[src/rtl/pulse_cal_pkg.sv]
// Shared constants and types for the pulse period calibrator.
package pulse_cal_pkg;
    localparam int WIDTH = 8;
    localparam logic [WIDTH-1:0] CNT_MAX = '1;
    typedef logic [WIDTH-1:0] count_t;
endpackage

[src/rtl/psi_edge_detect.sv]
// Input conditioning for PSI: optional 2-flop synchronizer (PSI_SYNC_EN), delay flop, edge strobes.
module psi_edge_detect (
    input  logic clk,
    input  logic rst,
    input  logic psi,
    output logic psi_s,
    output logic rise,
    output logic fall
);
`ifdef PSI_SYNC_EN
    localparam int FILL = 3;
    logic [1:0] sync_reg;

    always_ff @(posedge clk) begin
        if (rst) begin
            sync_reg <= '0;
        end else begin
            sync_reg <= {sync_reg[0], psi};
        end
    end

    assign psi_s = sync_reg[1];
`else
    localparam int FILL = 1;

    assign psi_s = psi;
`endif

    logic            psi_d_reg;
    logic [FILL-1:0] valid_reg;

    // Edges are suppressed until every pipeline flop holds a real sample, so a
    // PSI already high at reset release is not mistaken for a rising edge.
    always_ff @(posedge clk) begin
        if (rst) begin
            psi_d_reg <= 1'b0;
            valid_reg <= '0;
        end else begin
            psi_d_reg <= psi_s;
            valid_reg <= (valid_reg << 1) | FILL'(1);
        end
    end

    assign rise = valid_reg[FILL-1] &  psi_s & ~psi_d_reg;
    assign fall = valid_reg[FILL-1] & ~psi_s &  psi_d_reg;
endmodule

[src/rtl/pulse_period_calibrator.sv]
// Measures PSI high time in prescaled ticks and steps adjustedDiv by +/-1 toward setPeriod.
// Optional macro PSI_SYNC_EN inserts a 2-flop synchronizer on PSI.
module pulse_period_calibrator
    import pulse_cal_pkg::*;
#(
    parameter int WIDTH = pulse_cal_pkg::WIDTH
) (
    input  logic             clk,
    input  logic             rst,
    input  logic             PSI,
    input  logic [WIDTH-1:0] setPeriod,
    output logic             equal,
    output logic [WIDTH-1:0] duration,
    output logic [WIDTH-1:0] adjustedDiv
);
    localparam logic [WIDTH-1:0] CMAX = {WIDTH{1'b1}};

    logic             psi_s;
    logic             rise;
    logic             fall;
    logic [WIDTH-1:0] count_reg;
    logic [WIDTH-1:0] presc_reg;
    logic             armed_reg;
    logic             equal_reg;
    logic [WIDTH-1:0] duration_reg;
    logic [WIDTH-1:0] div_reg;

    psi_edge_detect u_edge (
        .clk   (clk),
        .rst   (rst),
        .psi   (PSI),
        .psi_s (psi_s),
        .rise  (rise),
        .fall  (fall)
    );

    always_ff @(posedge clk) begin
        if (rst) begin
            count_reg    <= '0;
            presc_reg    <= '0;
            armed_reg    <= 1'b0;
            equal_reg    <= 1'b0;
            duration_reg <= '0;
            div_reg      <= '0;
        end else begin
            if (rise) begin
                count_reg <= '0;
                presc_reg <= '0;
                armed_reg <= 1'b1;
            end else if (psi_s && armed_reg) begin
                if (presc_reg == div_reg) begin
                    presc_reg <= '0;
                    if (count_reg != CMAX) begin
                        count_reg <= count_reg + 1'b1;
                    end
                end else begin
                    presc_reg <= presc_reg + 1'b1;
                end
            end

            // Divisor only moves on a completed pulse, so it is stable while counting.
            if (fall && armed_reg) begin
                armed_reg    <= 1'b0;
                duration_reg <= count_reg;
                equal_reg    <= (count_reg == setPeriod);
                if (count_reg > setPeriod) begin
                    if (div_reg != CMAX) begin
                        div_reg <= div_reg + 1'b1;
                    end
                end else if (count_reg < setPeriod) begin
                    if (div_reg != '0) begin
                        div_reg <= div_reg - 1'b1;
                    end
                end
            end
        end
    end

    assign equal       = equal_reg;
    assign duration    = duration_reg;
    assign adjustedDiv = div_reg;
endmodule

[config.mk]
export PLATFORM = asap7
export DESIGN_NAME = pulse_period_calibrator
export DESIGN_NICKNAME = d
export VERILOG_FILES = /design/src/rtl/pulse_cal_pkg.sv /design/src/rtl/psi_edge_detect.sv /design/src/rtl/pulse_period_calibrator.sv
export SDC_FILE = /design/constraint.sdc
export NUM_CORES = 1
export LEC_CHECK = 0
export BUFFER_PORTS_ARGS = -buffer_cell BUFx2_ASAP7_75t_R
export CORE_MARGIN = 1.5
export CORE_UTILIZATION = 55
export CORNER = TC
export DETAILED_ROUTE_END_ITERATION = 8
export GPL_ROUTABILITY_DRIVEN = 0
export MAX_ROUTING_LAYER = M5
export PLACE_DENSITY = 0.77
export SLEW_MARGIN = 5
export SYNTH_ARGS = -nofsm -noshare
export SYNTH_HDL_FRONTEND = slang
export SYNTH_SLANG_ARGS = --single-unit
export TNS_END_PERCENT = 50
[constraint.sdc]
# times in ps, capacitances in fF
create_clock -name clk -period 550 [get_ports clk]
set_input_delay 55 -clock clk [delete_from_list [all_inputs] [get_ports clk]]
set_output_delay 55 -clock clk [all_outputs]
set_load 2 [all_outputs]
[asap7_excerpts/config.mk]
# From asap7/config.mk (excerpt)
# A value set with ?= is a default, which the design's own settings replace.
export DONT_USE_CELLS          = *x1p*_ASAP7* *xp*_ASAP7*
export DONT_USE_CELLS          += SDF* ICG*
export IO_PLACER_H             ?= M4
export IO_PLACER_V             ?= M5
export MIN_ROUTING_LAYER       ?= M2
export MIN_CLK_ROUTING_LAYER   ?= M4
export MAX_ROUTING_LAYER       ?= M7
[asap7_excerpts/tech.lef]
# From asap7/lef/asap7_tech_1x_201209.lef (excerpt)
LAYER M2
  TYPE ROUTING ;
  DIRECTION HORIZONTAL ;
  WIDTH 0.018 ;
  PITCH 0.045 0.036 ;
END M2
LAYER M3
  TYPE ROUTING ;
  DIRECTION VERTICAL ;
  PITCH 0.036 ;
  WIDTH 0.018 ;
END M3
LAYER M4
  TYPE ROUTING ;
  DIRECTION HORIZONTAL ;
  PITCH 0.048 ;
  WIDTH 0.024 ;
END M4
LAYER M5
  TYPE ROUTING ;
  DIRECTION VERTICAL ;
  PITCH 0.048 ;
  WIDTH 0.024 ;
END M5
LAYER M6
  TYPE ROUTING ;
  DIRECTION HORIZONTAL ;
  PITCH 0.064 ;
  WIDTH 0.032 ;
END M6
LAYER M7
  TYPE ROUTING ;
  DIRECTION VERTICAL ;
  PITCH 0.064 ;
  WIDTH 0.032 ;
  TYPE ROUTING ;
  DIRECTION VERTICAL ;
END M7
# From asap7/lef/asap7sc7p5t_28_R_1x_220121a.lef (excerpt)
SITE asap7sc7p5t
  CLASS CORE ;
  SIZE 0.054 BY 0.270 ;
END asap7sc7p5t
[asap7_excerpts/setRC.tcl]
# From asap7/setRC.tcl (excerpt)
# kohm/um and fF/um, for estimates until the routed wires are extracted.
set_layer_rc -layer M2 -resistance 4.62311E-02 -capacitance 1.84542E-01
set_layer_rc -layer M3 -resistance 3.63251E-02 -capacitance 1.53955E-01
set_layer_rc -layer M4 -resistance 2.03083E-02 -capacitance 1.89434E-01
set_layer_rc -layer M5 -resistance 1.93005E-02 -capacitance 1.71593E-01
set_layer_rc -layer M6 -resistance 1.18619E-02 -capacitance 1.76146E-01
set_layer_rc -layer M7 -resistance 1.25311E-02 -capacitance 1.47030E-01
set_wire_rc -signal -resistance 3.23151E-02 -capacitance 1.73323E-01
set_wire_rc -clock -resistance 5.13971E-02 -capacitance 1.44549E-01
[asap7_excerpts/cells.lib]
/* An excerpt, not the whole library; the values are those that the flow read. Cells: for some kinds
   of gate, the type with the most total area after synthesis of the first run. Some cells of the
   worst setup path after synthesis of the first run are included. Some of that path's arcs have
   their delay table, with only the index points near the path's slews and loads. Where several
   tables fit an arc's edges, the slowest sets its delay; tables that set no delay on this path are
   left out. All files have the units and conditions of the first. Everything else is left out. */
/* asap7/lib/NLDM/asap7sc7p5t_AO_RVT_TT_nldm_211120.lib.gz */
library (asap7sc7p5t_AO_RVT_TT_nldm_211120) {
  delay_model : table_lookup;
  capacitive_load_unit (1,ff);
  leakage_power_unit : "1pW";
  time_unit : "1ps";
  voltage_unit : "1V";
  nom_temperature : 25;
  nom_voltage : 0.7;
  operating_conditions (PVT_0P7V_25C) {
    process : 1;
    temperature : 25;
    voltage : 0.7;
  }
  lu_table_template (delay_template_7x7_x1) {
    variable_1 : input_net_transition;
    variable_2 : total_output_net_capacitance;
  }
  cell (AO21x1_ASAP7_75t_R) {
    area : 0.08748;
    pin (Y) {
      direction : output;
      function : "(A1 * A2) + (B)";
      timing () {
        related_pin : "A1";
        timing_sense : positive_unate;
        timing_type : combinational;
        cell_fall (delay_template_7x7_x1) {
          index_1 ("5, 10");
          index_2 ("1.44, 2.88");
          values ( \
            "22.7409, 27.9998", \
            "24.2102, 29.479" \
          );
        }
      }
    }
    pin (A1) {
      direction : input;
      capacitance : 0.556025;
    }
    pin (A2) {
      direction : input;
      capacitance : 0.57002;
    }
    pin (B) {
      direction : input;
      capacitance : 0.570737;
    }
  }
}
/* asap7/lib/NLDM/asap7sc7p5t_OA_RVT_TT_nldm_211120.lib.gz */
library (asap7sc7p5t_OA_RVT_TT_nldm_211120) {
  lu_table_template (delay_template_7x7_x1) {
    variable_1 : input_net_transition;
    variable_2 : total_output_net_capacitance;
  }
  cell (OA211x2_ASAP7_75t_R) {
    area : 0.11664;
    leakage_power () {
      value : 158.446;
    }
    pin (Y) {
      direction : output;
      function : "(A1 * B * C) + (A2 * B * C)";
      timing () {
        related_pin : "C";
        timing_sense : positive_unate;
        timing_type : combinational;
        when : "(A1 * A2 * B)";
        cell_fall (delay_template_7x7_x1) {
          index_1 ("5, 10, 20");
          index_2 ("1.44, 2.88, 5.76");
          values ( \
            "37.0058, 41.0607, 47.5157", \
            "38.6479, 42.7264, 49.1665", \
            "42.104, 46.1781, 52.5883" \
          );
        }
      }
    }
    pin (A1) {
      direction : input;
      capacitance : 0.488092;
    }
    pin (A2) {
      direction : input;
      capacitance : 0.516908;
    }
    pin (B) {
      direction : input;
      capacitance : 0.393812;
    }
    pin (C) {
      direction : input;
      capacitance : 0.404454;
    }
  }
}
/* asap7/lib/NLDM/asap7sc7p5t_SEQ_RVT_TT_nldm_220123.lib */
library (asap7sc7p5t_SEQ_RVT_TT_nldm_220123) {
  cell (DFFHQNx1_ASAP7_75t_R) {
    area : 0.2916;
    leakage_power () {
      value : 229.737;
    }
    pin (QN) {
      direction : output;
      function : "IQN";
    }
    pin (CLK) {
      direction : input;
      capacitance : 0.474736;
    }
    pin (D) {
      direction : input;
      capacitance : 0.558822;
    }
    ff (IQN,IQNN) {
      clocked_on : "CLK";
      next_state : "!D";
    }
  }
}
/* asap7/lib/NLDM/asap7sc7p5t_SIMPLE_RVT_TT_nldm_211120.lib.gz */
library (asap7sc7p5t_SIMPLE_RVT_TT_nldm_211120) {
  lu_table_template (delay_template_7x7_x1) {
    variable_1 : input_net_transition;
    variable_2 : total_output_net_capacitance;
  }
  cell (NAND2x1_ASAP7_75t_R) {
    area : 0.08748;
    leakage_power () {
      value : 91.2355;
    }
    pin (Y) {
      direction : output;
      function : "(!A) + (!B)";
      timing () {
        related_pin : "B";
        timing_sense : negative_unate;
        timing_type : combinational;
        cell_fall (delay_template_7x7_x1) {
          index_1 ("5, 10, 20");
          index_2 ("0.72, 1.44");
          values ( \
            "6.5223, 8.65977", \
            "8.14373, 10.2745", \
            "10.2158, 13.1088" \
          );
        }
      }
    }
    pin (A) {
      direction : input;
      capacitance : 0.990183;
    }
    pin (B) {
      direction : input;
      capacitance : 0.990331;
    }
  }
  cell (OR5x1_ASAP7_75t_R) {
    area : 0.11664;
    pin (Y) {
      direction : output;
      function : "(A) + (B) + (C) + (D) + (E)";
      timing () {
        related_pin : "E";
        timing_sense : positive_unate;
        timing_type : combinational;
        cell_fall (delay_template_7x7_x1) {
          index_1 ("10, 20");
          index_2 ("0.72, 1.44");
          values ( \
            "46.5301, 51.051", \
            "48.4148, 52.9409" \
          );
        }
      }
    }
    pin (A) {
      direction : input;
      capacitance : 0.516661;
    }
    pin (B) {
      direction : input;
      capacitance : 0.469667;
    }
    pin (C) {
      direction : input;
      capacitance : 0.468006;
    }
    pin (D) {
      direction : input;
      capacitance : 0.468636;
    }
    pin (E) {
      direction : input;
      capacitance : 0.505944;
    }
  }
  cell (XNOR2x2_ASAP7_75t_R) {
    area : 0.16038;
    leakage_power () {
      value : 236.537;
    }
    pin (Y) {
      direction : output;
      function : "(A * B) + (!A * !B)";
    }
    pin (A) {
      direction : input;
      capacitance : 0.972655;
    }
    pin (B) {
      direction : input;
      capacitance : 0.940348;
    }
  }
}
; ---- Cells and area after synthesis of the first run, for the excerpt's cell types
[synth_cells_by_type]
columns = cell, count, total_area_um2
row1 = DFFHQNx1, 36, 10.498
row2 = XNOR2x2, 15, 2.406
row3 = OA211x2, 15, 1.750
row4 = NAND2x1, 19, 1.662
row5 = AO21x1, 7, 0.612
row6 = OR5x1, 5, 0.583
row7 = other types (31), 139, 12.947
row8 = all cells, 236, 30.458

; ---- Cell delays on the worst setup path before layout of the first run
; No wires, ideal clock.
[synth_launch]
kind = reg2reg
launch_clock_arrival_ps = 0.0
[synth_arcs]
columns = cell, arc, edge_in_out, input_transition_ps, fanout, load_cap_fF, arc_delay_ps
row1 = DFFHQNx1, CLK to QN, rise to fall, 0.0, 1, 1.20, 47.2
row2 = BUFx6f, A to Y, fall to fall, 22.9, 7, 5.40, 24.1
row3 = OA211x2, C to Y, fall to fall, 11.1, 1, 0.51, 36.4
row4 = OR5x1, E to Y, fall to fall, 12.4, 1, 0.55, 45.9
row5 = AO21x2, A1 to Y, fall to fall, 14.9, 3, 2.09, 28.9
row6 = AO21x2, A1 to Y, fall to fall, 13.6, 3, 3.28, 31.1
row7 = BUFx12f, A to Y, fall to fall, 17.4, 10, 9.21, 22.1
row8 = FAx1, CI to CON, fall to rise, 10.8, 4, 2.38, 33.6
row9 = AND3x1, C to Y, rise to rise, 63.6, 2, 1.54, 35.9
row10 = AND3x1, C to Y, rise to rise, 20.6, 1, 0.99, 27.5
row11 = NAND2x1, B to Y, rise to fall, 16.0, 1, 0.55, 8.8
row12 = AO21x1, A1 to Y, fall to fall, 9.5, 1, 1.52, 24.3
row13 = XNOR2x1, B to Y, fall to rise, 15.3, 1, 0.53, 12.0
row14 = AND2x2, B to Y, rise to rise, 18.2, 1, 0.56, 21.3
[synth_path_end]
t_arrival_ps = 399.2
required_ps = 532.5
slack_ps = 133.4

==> flow_metrics.env, run 1 <==
export IMPL_status="finished, final reports clean"
export IMPL_h_tree_depth=2
export IMPL_wl_m3_um=208
export IMPL_layout_drive_gt1_share=0.404
export IMPL_yosys_register_bits=36
export IMPL_yosysMostFrequentCell="DFFHQNx1"
export IMPL_cp_arrival_ps=493
export IMPL_reg2regPathDepth=11
export IMPL_critPathLaunchType="register"
export IMPL_grt_max_degree=21
export IMPL_diodes=0
export IMPL_skew_ps=4.81
export IMPL_io_buffers=27
export IMPL_syn_nets=248
export IMPL_ys_seq_area_frac=0.345
export IMPL_power_uw=122
export IMPL_max_freq_mhz=2210
export IMPL_finalHoldViolations=0
export IMPL_first_pass_iters=4
export IMPL_maxSlewHeadroom=0.596
export IMPL_min_path_cells=2
export IMPL_synth_flop_cell="DFFHQNx1"
export IMPL_r2r_slack_ps=97
export IMPL_dr_wl_m4_um=23
export IMPL_cts_tree="done"
export IMPL_wl_um=470
export IMPL_ctsResizeCount=0
export IMPL_grt_pass1_vias=1823
export IMPL_async_reset_ff_frac=0
export IMPL_routed_via_density=6.22
export IMPL_worstReg2RegEnd="adjustedDiv[6]"
export IMPL_cap_violations=0
export IMPL_crit_path_end="adjustedDiv[6]"
export IMPL_maxSlewViolCount=0
export IMPL_hpwl_um=379
export IMPL_required_ps=591
export IMPL_avgRoutedWirePerCell_um=1.52
export IMPL_yosysWarnings=1
export IMPL_leakage_uw=0.0331
export IMPL_synth_cell_types=37
export IMPL_synth_top_area_share=0.345
export IMPL_fin_nets=269
export IMPL_clk_pin_slew_ps=29
export IMPL_vias=1922
export IMPL_period_share=0.823
export IMPL_fin_ws_ps=97.3
export IMPL_fin_hold_ws_ps=26.6
export IMPL_post_place_ws_ps=99.1
export IMPL_hold_buffers=0
export IMPL_fp_dieW_um=10.4
export IMPL_power_density_nw_per_um2=3690
export IMPL_remaining_drc_errors=0
export IMPL_crit_path_start="count_reg[0]"
export IMPL_initial_utilization=0.565
export IMPL_rsz0062_at_grt="false"
export IMPL_synth_top_area_cell="DFFHQNx1"
export IMPL_dieArea_um2=109
export IMPL_grt_pass1_wl_um=780
export IMPL_io_pins=28
export IMPL_rows=27
export IMPL_synth_cells=236
export IMPL_avgSynthCellArea_um2=0.129
export IMPL_grt_m2_usage=0.128
export IMPL_grtUsagem4=0.0142
export IMPL_cts_buffer_depth=2
export IMPL_wl_m2_um=219
export IMPL_clkSinkCount=36
export IMPL_synthTopCellsByCount="36 x DFFHQNx1, 30 x INVx1, 19 x NAND2x1, 16 x AND2x2"
export IMPL_gr_usage_m3=0.101
export IMPL_cts_buffers=5
export IMPL_core_um2=53.9
export IMPL_period_needed_ps=453
export IMPL_r2r_start="count_reg[0]"
export IMPL_grt_use_total=0.0698
export IMPL_worstSkewPairLatency_ps=51
export IMPL_max_vdd_ir_drop_mv=0.923
export IMPL_yosys_top_cells_area="DFFHQNx1 34%, XNOR2x2 7.9%, OA211x2 5.7%"
export IMPL_path_class="register to register"
export IMPL_drt_iter0_markers=32
export IMPL_setup_violations=0
export IMPL_busiest_layer="M2"
export IMPL_clock_tree_root_cell="BUFx2"
export IMPL_ant_nets=0
export IMPL_worstPathMaxFanout=12
export IMPL_synthToLayoutAreaGrowth_pct=8.42
export IMPL_hp_class="input port to register"
export IMPL_gr_total_overflow=0
export IMPL_end_kind="register"
export IMPL_cts_setup_buffers=0
export IMPL_worstMarginPinSlew_ps=129
export IMPL_die_h_um=10.4
export IMPL_synth_area_um2=30.5
export IMPL_finalSetupTns_ps=0
## worst max-delay path, stage by stage (launching register included)
cell      delay [ps]
DFFHQNx1          80
OA211x2           54
OR5x1             46
AO21x2            30
AO21x2            46
FAx1              50
AND3x1            38
AND3x1            28
NAND2x1            9
AO21x1            26
XNOR2x1           13
AND2x2            21
## stage by stage
step / util / instance area (µm²) / cells
floorplan: - / 30.5 / 236
global placement: 0.606 / 32.7 / 304
detailed placement: 0.606 / 32.7 / 304
CTS: 0.612 / 33.0 / 309
global route: 0.612 / 33.0 / 309
finish: 0.612 / 33.0 / 309
## routing by layer
| metal | part of all wire | vias up |
|---|---|---|
| M7 | 0 | - |
| M6 | 0 | 0 |
| M5 | 0.040 | 0 |
| M4 | 0.049 | 19 |
| M3 | 0.44 | 79 |
| M2 | 0.47 | 1006 |
| M1 | - | 818 |
## cells by family (layout without fill, tap and decap cells)
group                      after synthesis  after routing  synth area share
xor gates and xnor gates                23             23             0.124
AOI/OAI and AO/OA                       40             40             0.152
and+or+nand+nor                         91             91             0.280
buffers and inverters                   44             63            0.0890
adders and majority gates                2              2            0.0110
DFF                                     36             36             0.345
## how the worst min path moves through the flow
stage                     slack, ps                to          from
after global placement           69      presc_reg[7]  presc_reg[7]
after floorplan                  61  u_edge.psi_d_reg           PSI
after global routing             24  u_edge.psi_d_reg           PSI
final                            27  u_edge.psi_d_reg           PSI
after detailed placement         70      presc_reg[7]  presc_reg[7]
after CTS                        26  u_edge.psi_d_reg           PSI
## report_power, final
group / internal [µW] / switching (µW) / leakage [µW] / total, µW
Sequential: 78.1 / 0.879 / 0.00791 / 79.0
Clock: 9.40 / 22.9 / 0.000341 / 32.3
Combinational: 5.44 / 5.15 / 0.0248 / 10.6
Total: 92.9 / 28.9 / 0.0331 / 122
## area by class of cell
cell class	instances	area [µm²]
fill	298	20.9
multi-input combinational	156	17.2
sequential	36	10.5
timing repair buffer	27	1.97
tap	54	1.57
inverter	31	1.37
clock buffer	5	0.365
## cell usage in the layout, fill, tap and decap left out
| cell | synthesis | layout |
|---|---|---|
| AND2x2 | 16 | 16 |
| AND2x4 | 2 | 2 |
| AND3x1 | 14 | 14 |
| AND4x1 | 4 | 4 |
| AND5x1 | 1 | 1 |
| AO211x2 | 1 | 1 |
| AO21x1 | 7 | 7 |
| AO21x2 | 2 | 2 |
| AO22x1 | 1 | 1 |
| AOI21x1 | 1 | 1 |
| AOI22x1 | 1 | 1 |
| BUFx2 | 4 | 32 |
| DFFHQNx1 | 36 | 36 |
| FAx1 | 1 | 1 |
| INVx1 | 30 | 30 |
| INVx2 | 1 | 1 |
| MAJx2 | 1 | 1 |
| NAND2x1 | 19 | 19 |
| NAND3x1 | 1 | 1 |
| NOR2x1 | 3 | 3 |
| NOR3x1 | 1 | 1 |
| OA211x2 | 15 | 15 |
| OA21x2 | 4 | 4 |
| OA222x2 | 1 | 1 |
| OA22x2 | 1 | 1 |
| OAI21x1 | 6 | 6 |
| OR2x2 | 9 | 9 |
| OR3x1 | 11 | 11 |
| OR4x1 | 5 | 5 |
| OR5x1 | 5 | 5 |
| XNOR2x1 | 5 | 5 |
| XNOR2x2 | 15 | 15 |
| XOR2x2 | 3 | 3 |
No activity file was read; power rests on OpenSTA's default activity.
==> inputs of run 2 (changes only) <==
==> constraint.sdc (replaced) <==
# times in ps, capacitances in fF
create_clock -name clk -period 440 [get_ports clk]
set_input_delay 44 -clock clk [delete_from_list [all_inputs] [get_ports clk]]
set_output_delay 44 -clock clk [all_outputs]
set_load 2 [all_outputs]
==> run 2 against run 1 <==
Routed wire length is 4.9% higher. Non-clock buffer count is 8 higher. Utilization is 1.8 points higher. Clock-buffer cell count is 3 higher. Clock power is 60% higher. Sequential cell count stayed put. Worst setup slack worse by 64 ps. First-iteration DRC count is 19% higher. Combinational power is 32% higher. Sequential power is 24% higher. Total power is 35% higher. Fmax is 11% higher.
==> flow_metrics.env, run 2 (synthesis gave the netlist of run 1 again) <==
export IMPL_final_cell_mix="36 x DFFHQNx1, 34 x BUFx2, 30 x INVx1, 19 x NAND2x1, 16 x AND2x2"
export IMPL_postLayoutCoreUtil=0.630
export IMPL_maxSlewViolCount=0
export IMPL_grt_pass1_vias=1917
export IMPL_worstMarginPinSlew_ps=133
export IMPL_period_share=0.923
export IMPL_grt_pass1_wl_um=829
export IMPL_end_kind="register"
export IMPL_path_class="register to register"
export IMPL_leakage_uw=0.0350
export IMPL_first_pass_iters=2
export IMPL_crit_family="simple AND/OR/NAND/NOR gates"
export IMPL_grt_max_degree=21
export IMPL_rsz0062_at_grt="false"
export IMPL_clock_tree_root_cell="BUFx2"
export IMPL_cp_arrival_ps=448
export IMPL_finalHoldViolations=0
export IMPL_drt_iter0_markers=38
export IMPL_layout_drive_gt1_share=0.429
export IMPL_status="finished, final reports clean"
export IMPL_crit_chain="XNOR2x2 -> OR4x1 -> AO21x2 -> AO21x2 -> FAx1 -> AND3x1 -> AND3x1 -> NAND2x1 -> AO21x1 -> XNOR2x1 -> AND2x2"
export IMPL_clkSinkCount=36
export IMPL_worstPathMaxFanout=7
export IMPL_routed_via_density=6.51
export IMPL_hold_buffers=0
export IMPL_fp_dieW_um=10.4
export IMPL_cap_violations=0
export IMPL_multi_input_area_um2=17.2
export IMPL_hpwl_um=388
export IMPL_crit_path_max_incr_delay_ps=83
export IMPL_core_um2=53.9
export IMPL_fin_hold_ws_ps=13.9
export IMPL_remaining_drc_errors=0
export IMPL_cts_tree="done"
export IMPL_hp_class="input port to register"
export IMPL_ant_nets=0
export IMPL_max_freq_mhz=2460
export IMPL_avgRoutedWirePerCell_um=1.54
export IMPL_critPathBufInv=0
export IMPL_max_vdd_ir_drop_mv=1.23
export IMPL_cts_setup_buffers=0
export IMPL_seq_area_um2=10.5
export IMPL_period_needed_ps=406
export IMPL_h_tree_depth=2
export IMPL_io_pins=28
export IMPL_required_ps=482
export IMPL_skew_ps=5.40
export IMPL_crit_slowest_cell="DFFHQNx1"
export IMPL_clk_pin_slew_ps=32
export IMPL_cts_buffers=5
export IMPL_io_buffers=27
export IMPL_grt_use_total=0.0735
export IMPL_vias=2083
export IMPL_fin_nets=277
export IMPL_wl_um=493
export IMPL_diodes=0
export IMPL_worstSkewPairLatency_ps=53
export IMPL_initial_utilization=0.565
export IMPL_n_fill_cell=308
export IMPL_rows=27
export IMPL_gr_total_overflow=0
export IMPL_maxSlewHeadroom=0.584
export IMPL_r2r_slack_ps=34
export IMPL_synthToLayoutAreaGrowth_pct=11.6
export IMPL_cts_buffer_depth=2
export IMPL_critPathLaunchType="register"
export IMPL_setup_violations=0
export IMPL_final_common_cell="DFFHQNx1"
export IMPL_die_h_um=10.4
export IMPL_finalSetupTns_ps=0
export IMPL_ctsResizeCount=0
export IMPL_power_density_nw_per_um2=4830
export IMPL_dieArea_um2=109
==> run 2: cell count changes in the layout (fill, tap and decap cells not counted) <==
cell and delta:
BUFx2 +2, BUFx3 +8, BUFx4f +1
==> run 2: routing by layer <==
layer	wire (µm)	GRT usage	vias to the layer above
M7	0	-	-
M3	226	0.105	115
M4	33	0.0135	20
M2	208	0.132	1110
M6	0	-	0
M5	24	0.0261	0
M1	-	-	838
==> run 2: worst paths after layout <==
kind | endpoint | depth (start not counted) | from
max | adjustedDiv[6] | 11 | count_reg[5]
min | u_edge.psi_d_reg | 2 | PSI
max reg2reg | adjustedDiv[6] | 11 | count_reg[5]
min reg2reg | presc_reg[7] | 2 | presc_reg[7]
==> run 2: layout make-up <==
type                            instances  share of cell area
Inverter                               31              0.0403
Multi-Input combinational cell        156               0.508
Clock buffer                            8              0.0184
Tap cell                               54              0.0463
Timing Repair Buffer                   35              0.0785
Sequential cell                        36               0.309
==> run 2: power breakdown <==
group	total, µW	switching (µW)	internal (µW)
Combinational	14.0	6.91	7.03
Clock	51.8	31.7	20.1
Sequential	98.3	0.792	97.5
==> run 2: through the flow <==
stage / area (µm²) / setup WS, ps / power [µW] / cells
4_1_cts: 34.0 / 32.8 / 164 / 320
2_1_floorplan: 30.5 / 23.4 / 113 / 236
6_report: 34.0 / 33.8 / 164 / 320
5_1_grt: 34.0 / 19.4 / 168 / 320
3_5_place_dp: 33.4 / 32.5 / 117 / 312
3_3_place_gp: 33.4 / 38.4 / 116 / 312
==> inputs of run 3 (changes only) <==
--- a/config.mk
+++ b/config.mk
@@ -6,7 +6,6 @@
 export NUM_CORES = 1
 export LEC_CHECK = 0
 export BUFFER_PORTS_ARGS = -buffer_cell BUFx2_ASAP7_75t_R
-export CORE_MARGIN = 1.5
 export CORE_UTILIZATION = 55
 export CORNER = TC
 export DETAILED_ROUTE_END_ITERATION = 8
==> run 3 against run 2 <==
Sequential cell count is the same. Routed wire length shrank 2.6%. Via count shrank 4.1%. Die area shrank 18%. Fmax grew 2.1%. Sequential share of layout area shrank 0.053 points. Cell area grew 0.17%. Worst setup slack gained 8.4 ps. Register-to-register slack gained 8 ps. Clock skew shrank 1.3 ps.
==> flow_metrics.env, run 3 (synthesis gave the netlist of run 1 again) <==
export IMPL_io_pins=28
export IMPL_required_ps=481
export IMPL_ctsResizeCount=0
export IMPL_hp_class="input port to register"
export IMPL_grt_max_degree=21
export IMPL_cp_arrival_ps=438
export IMPL_rsz0062_at_grt="false"
export IMPL_post_place_ws_ps=44.8
export IMPL_path_class="register to register"
export IMPL_clkSinkCount=36
export IMPL_remaining_drc_errors=0
export IMPL_cts_setup_buffers=0
export IMPL_status="finished, final reports clean"
export IMPL_period_needed_ps=398
export IMPL_clk_pin_slew_ps=33
export IMPL_period_share=0.904
export IMPL_fin_ws_ps=42.2
export IMPL_fin_nets=278
export IMPL_fp_dieW_um=9.44
export IMPL_clock_tree_root_cell="BUFx2"
export IMPL_finalHoldViolations=0
export IMPL_final_cell_mix="36 x DFFHQNx1, 32 x BUFx2, 30 x INVx1, 19 x NAND2x1, 16 x AND2x2"
export IMPL_dpl_cell_area_um2=33.4
export IMPL_first_pass_iters=4
export IMPL_power_density_nw_per_um2=4820
export IMPL_io_buffers=27
export IMPL_crit_path_end="adjustedDiv[6]"
export IMPL_leakage_uw=0.0352
export IMPL_reg2regPathDepth=12
export IMPL_r2r_start="count_reg[4]"
export IMPL_hpwl_um=378
export IMPL_max_vdd_ir_drop_mv=1.38
export IMPL_end_kind="register"
export IMPL_initial_utilization=0.565
export IMPL_grt_pass1_wl_um=806
export IMPL_rows=27
export IMPL_cts_tree="done"
export IMPL_wl_um=480
export IMPL_dieArea_um2=89.1
export IMPL_synthToLayoutAreaGrowth_pct=11.8
export IMPL_grt_use_total=0.0905
export IMPL_crit_path_start="count_reg[4]"
export IMPL_max_freq_mhz=2510
export IMPL_routed_via_density=6.24
export IMPL_postLayoutCoreUtil=0.631
export IMPL_worstMarginPinSlew_ps=133
export IMPL_cap_violations=0
export IMPL_gr_total_overflow=0
export IMPL_ant_nets=0
export IMPL_maxSlewViolCount=0
export IMPL_skew_ps=4.11
export IMPL_layout_drive_gt1_share=0.429
export IMPL_r2r_slack_ps=42
export IMPL_drt_iter0_markers=24
export IMPL_core_um2=53.9
export IMPL_worstSkewPairLatency_ps=52
export IMPL_cts_buffers=5
export IMPL_maxSlewHeadroom=0.584
export IMPL_vias=1998
export IMPL_avgRoutedWirePerCell_um=1.50
export IMPL_setup_violations=0
export IMPL_finalSetupTns_ps=0
export IMPL_diodes=0
export IMPL_critPathLaunchType="register"
export IMPL_final_common_cell="DFFHQNx1"
export IMPL_grt_pass1_vias=1834
export IMPL_die_h_um=9.44
export IMPL_design_area_um2=34.0
export IMPL_worstReg2RegEnd="adjustedDiv[6]"
export IMPL_worstPathMaxFanout=6
export IMPL_h_tree_depth=2
export IMPL_hold_buffers=0
export IMPL_cts_buffer_depth=2
run 3: changes by cell type in the layout (fill, tap and decap cells not counted):
cell,delta
BUFx2,-2
BUFx3,+1
BUFx4f,+1
run 3: worst min-delay path by stage:
stage                            start               end  slack [ps]  cells past startpoint
final                              PSI  u_edge.psi_d_reg          13                      2
after CTS                          PSI  u_edge.psi_d_reg          11                      2
after floorplan                    PSI  u_edge.psi_d_reg          50                      1
after global routing               PSI  u_edge.psi_d_reg           8                      2
after detailed placement  presc_reg[7]      presc_reg[7]          70                      2
after global placement    presc_reg[7]      presc_reg[7]          69                      2
run 3: cell type report:
type	count	area [µm²]
Clock buffer	7	0.598
Timing Repair Buffer	36	2.76
Tap cell	54	1.57
Sequential cell	36	10.5
Multi-Input combinational cell	156	17.2
Inverter	31	1.37
Fill cell	286	19.9
run 3: metal layers:
| metal | GRT usage | routed length, µm |
|---|---|---|
| M3 | 0.129 | 219 |
| M2 | 0.166 | 202 |
| M5 | 0.0280 | 19 |
| M7 | - | 0 |
| M4 | 0.0180 | 38 |
| M6 | - | 0 |
run 3: worst max-delay path, stage by stage (launching register included):
cell and delay, ps:
DFFHQNx1 62, BUFx3 30, OR3x1 28, OA211x2 35, OA22x2 30, AO21x2 29
FAx1 37, AND3x1 37, AND3x1 28, NAND2x1 9, AO21x1 25, XNOR2x1 13
AND2x2 21
run 3: power by group:
group	switching, µW	total, µW	leakage, µW	internal (µW)
clock	31.8	51.7	0.000614	19.9
combinational	6.91	14.0	0.0267	7.02
sequential	0.827	98.3	0.00791	97.5
run 3: per-stage QoR:
step	hold slack (ps)	std cells	total power, µW
global route	7.91	320	168
finish	12.5	320	164
global placement	69.4	313	117
CTS	10.6	320	165
floorplan	50.0	236	113
detailed placement	69.8	313	117
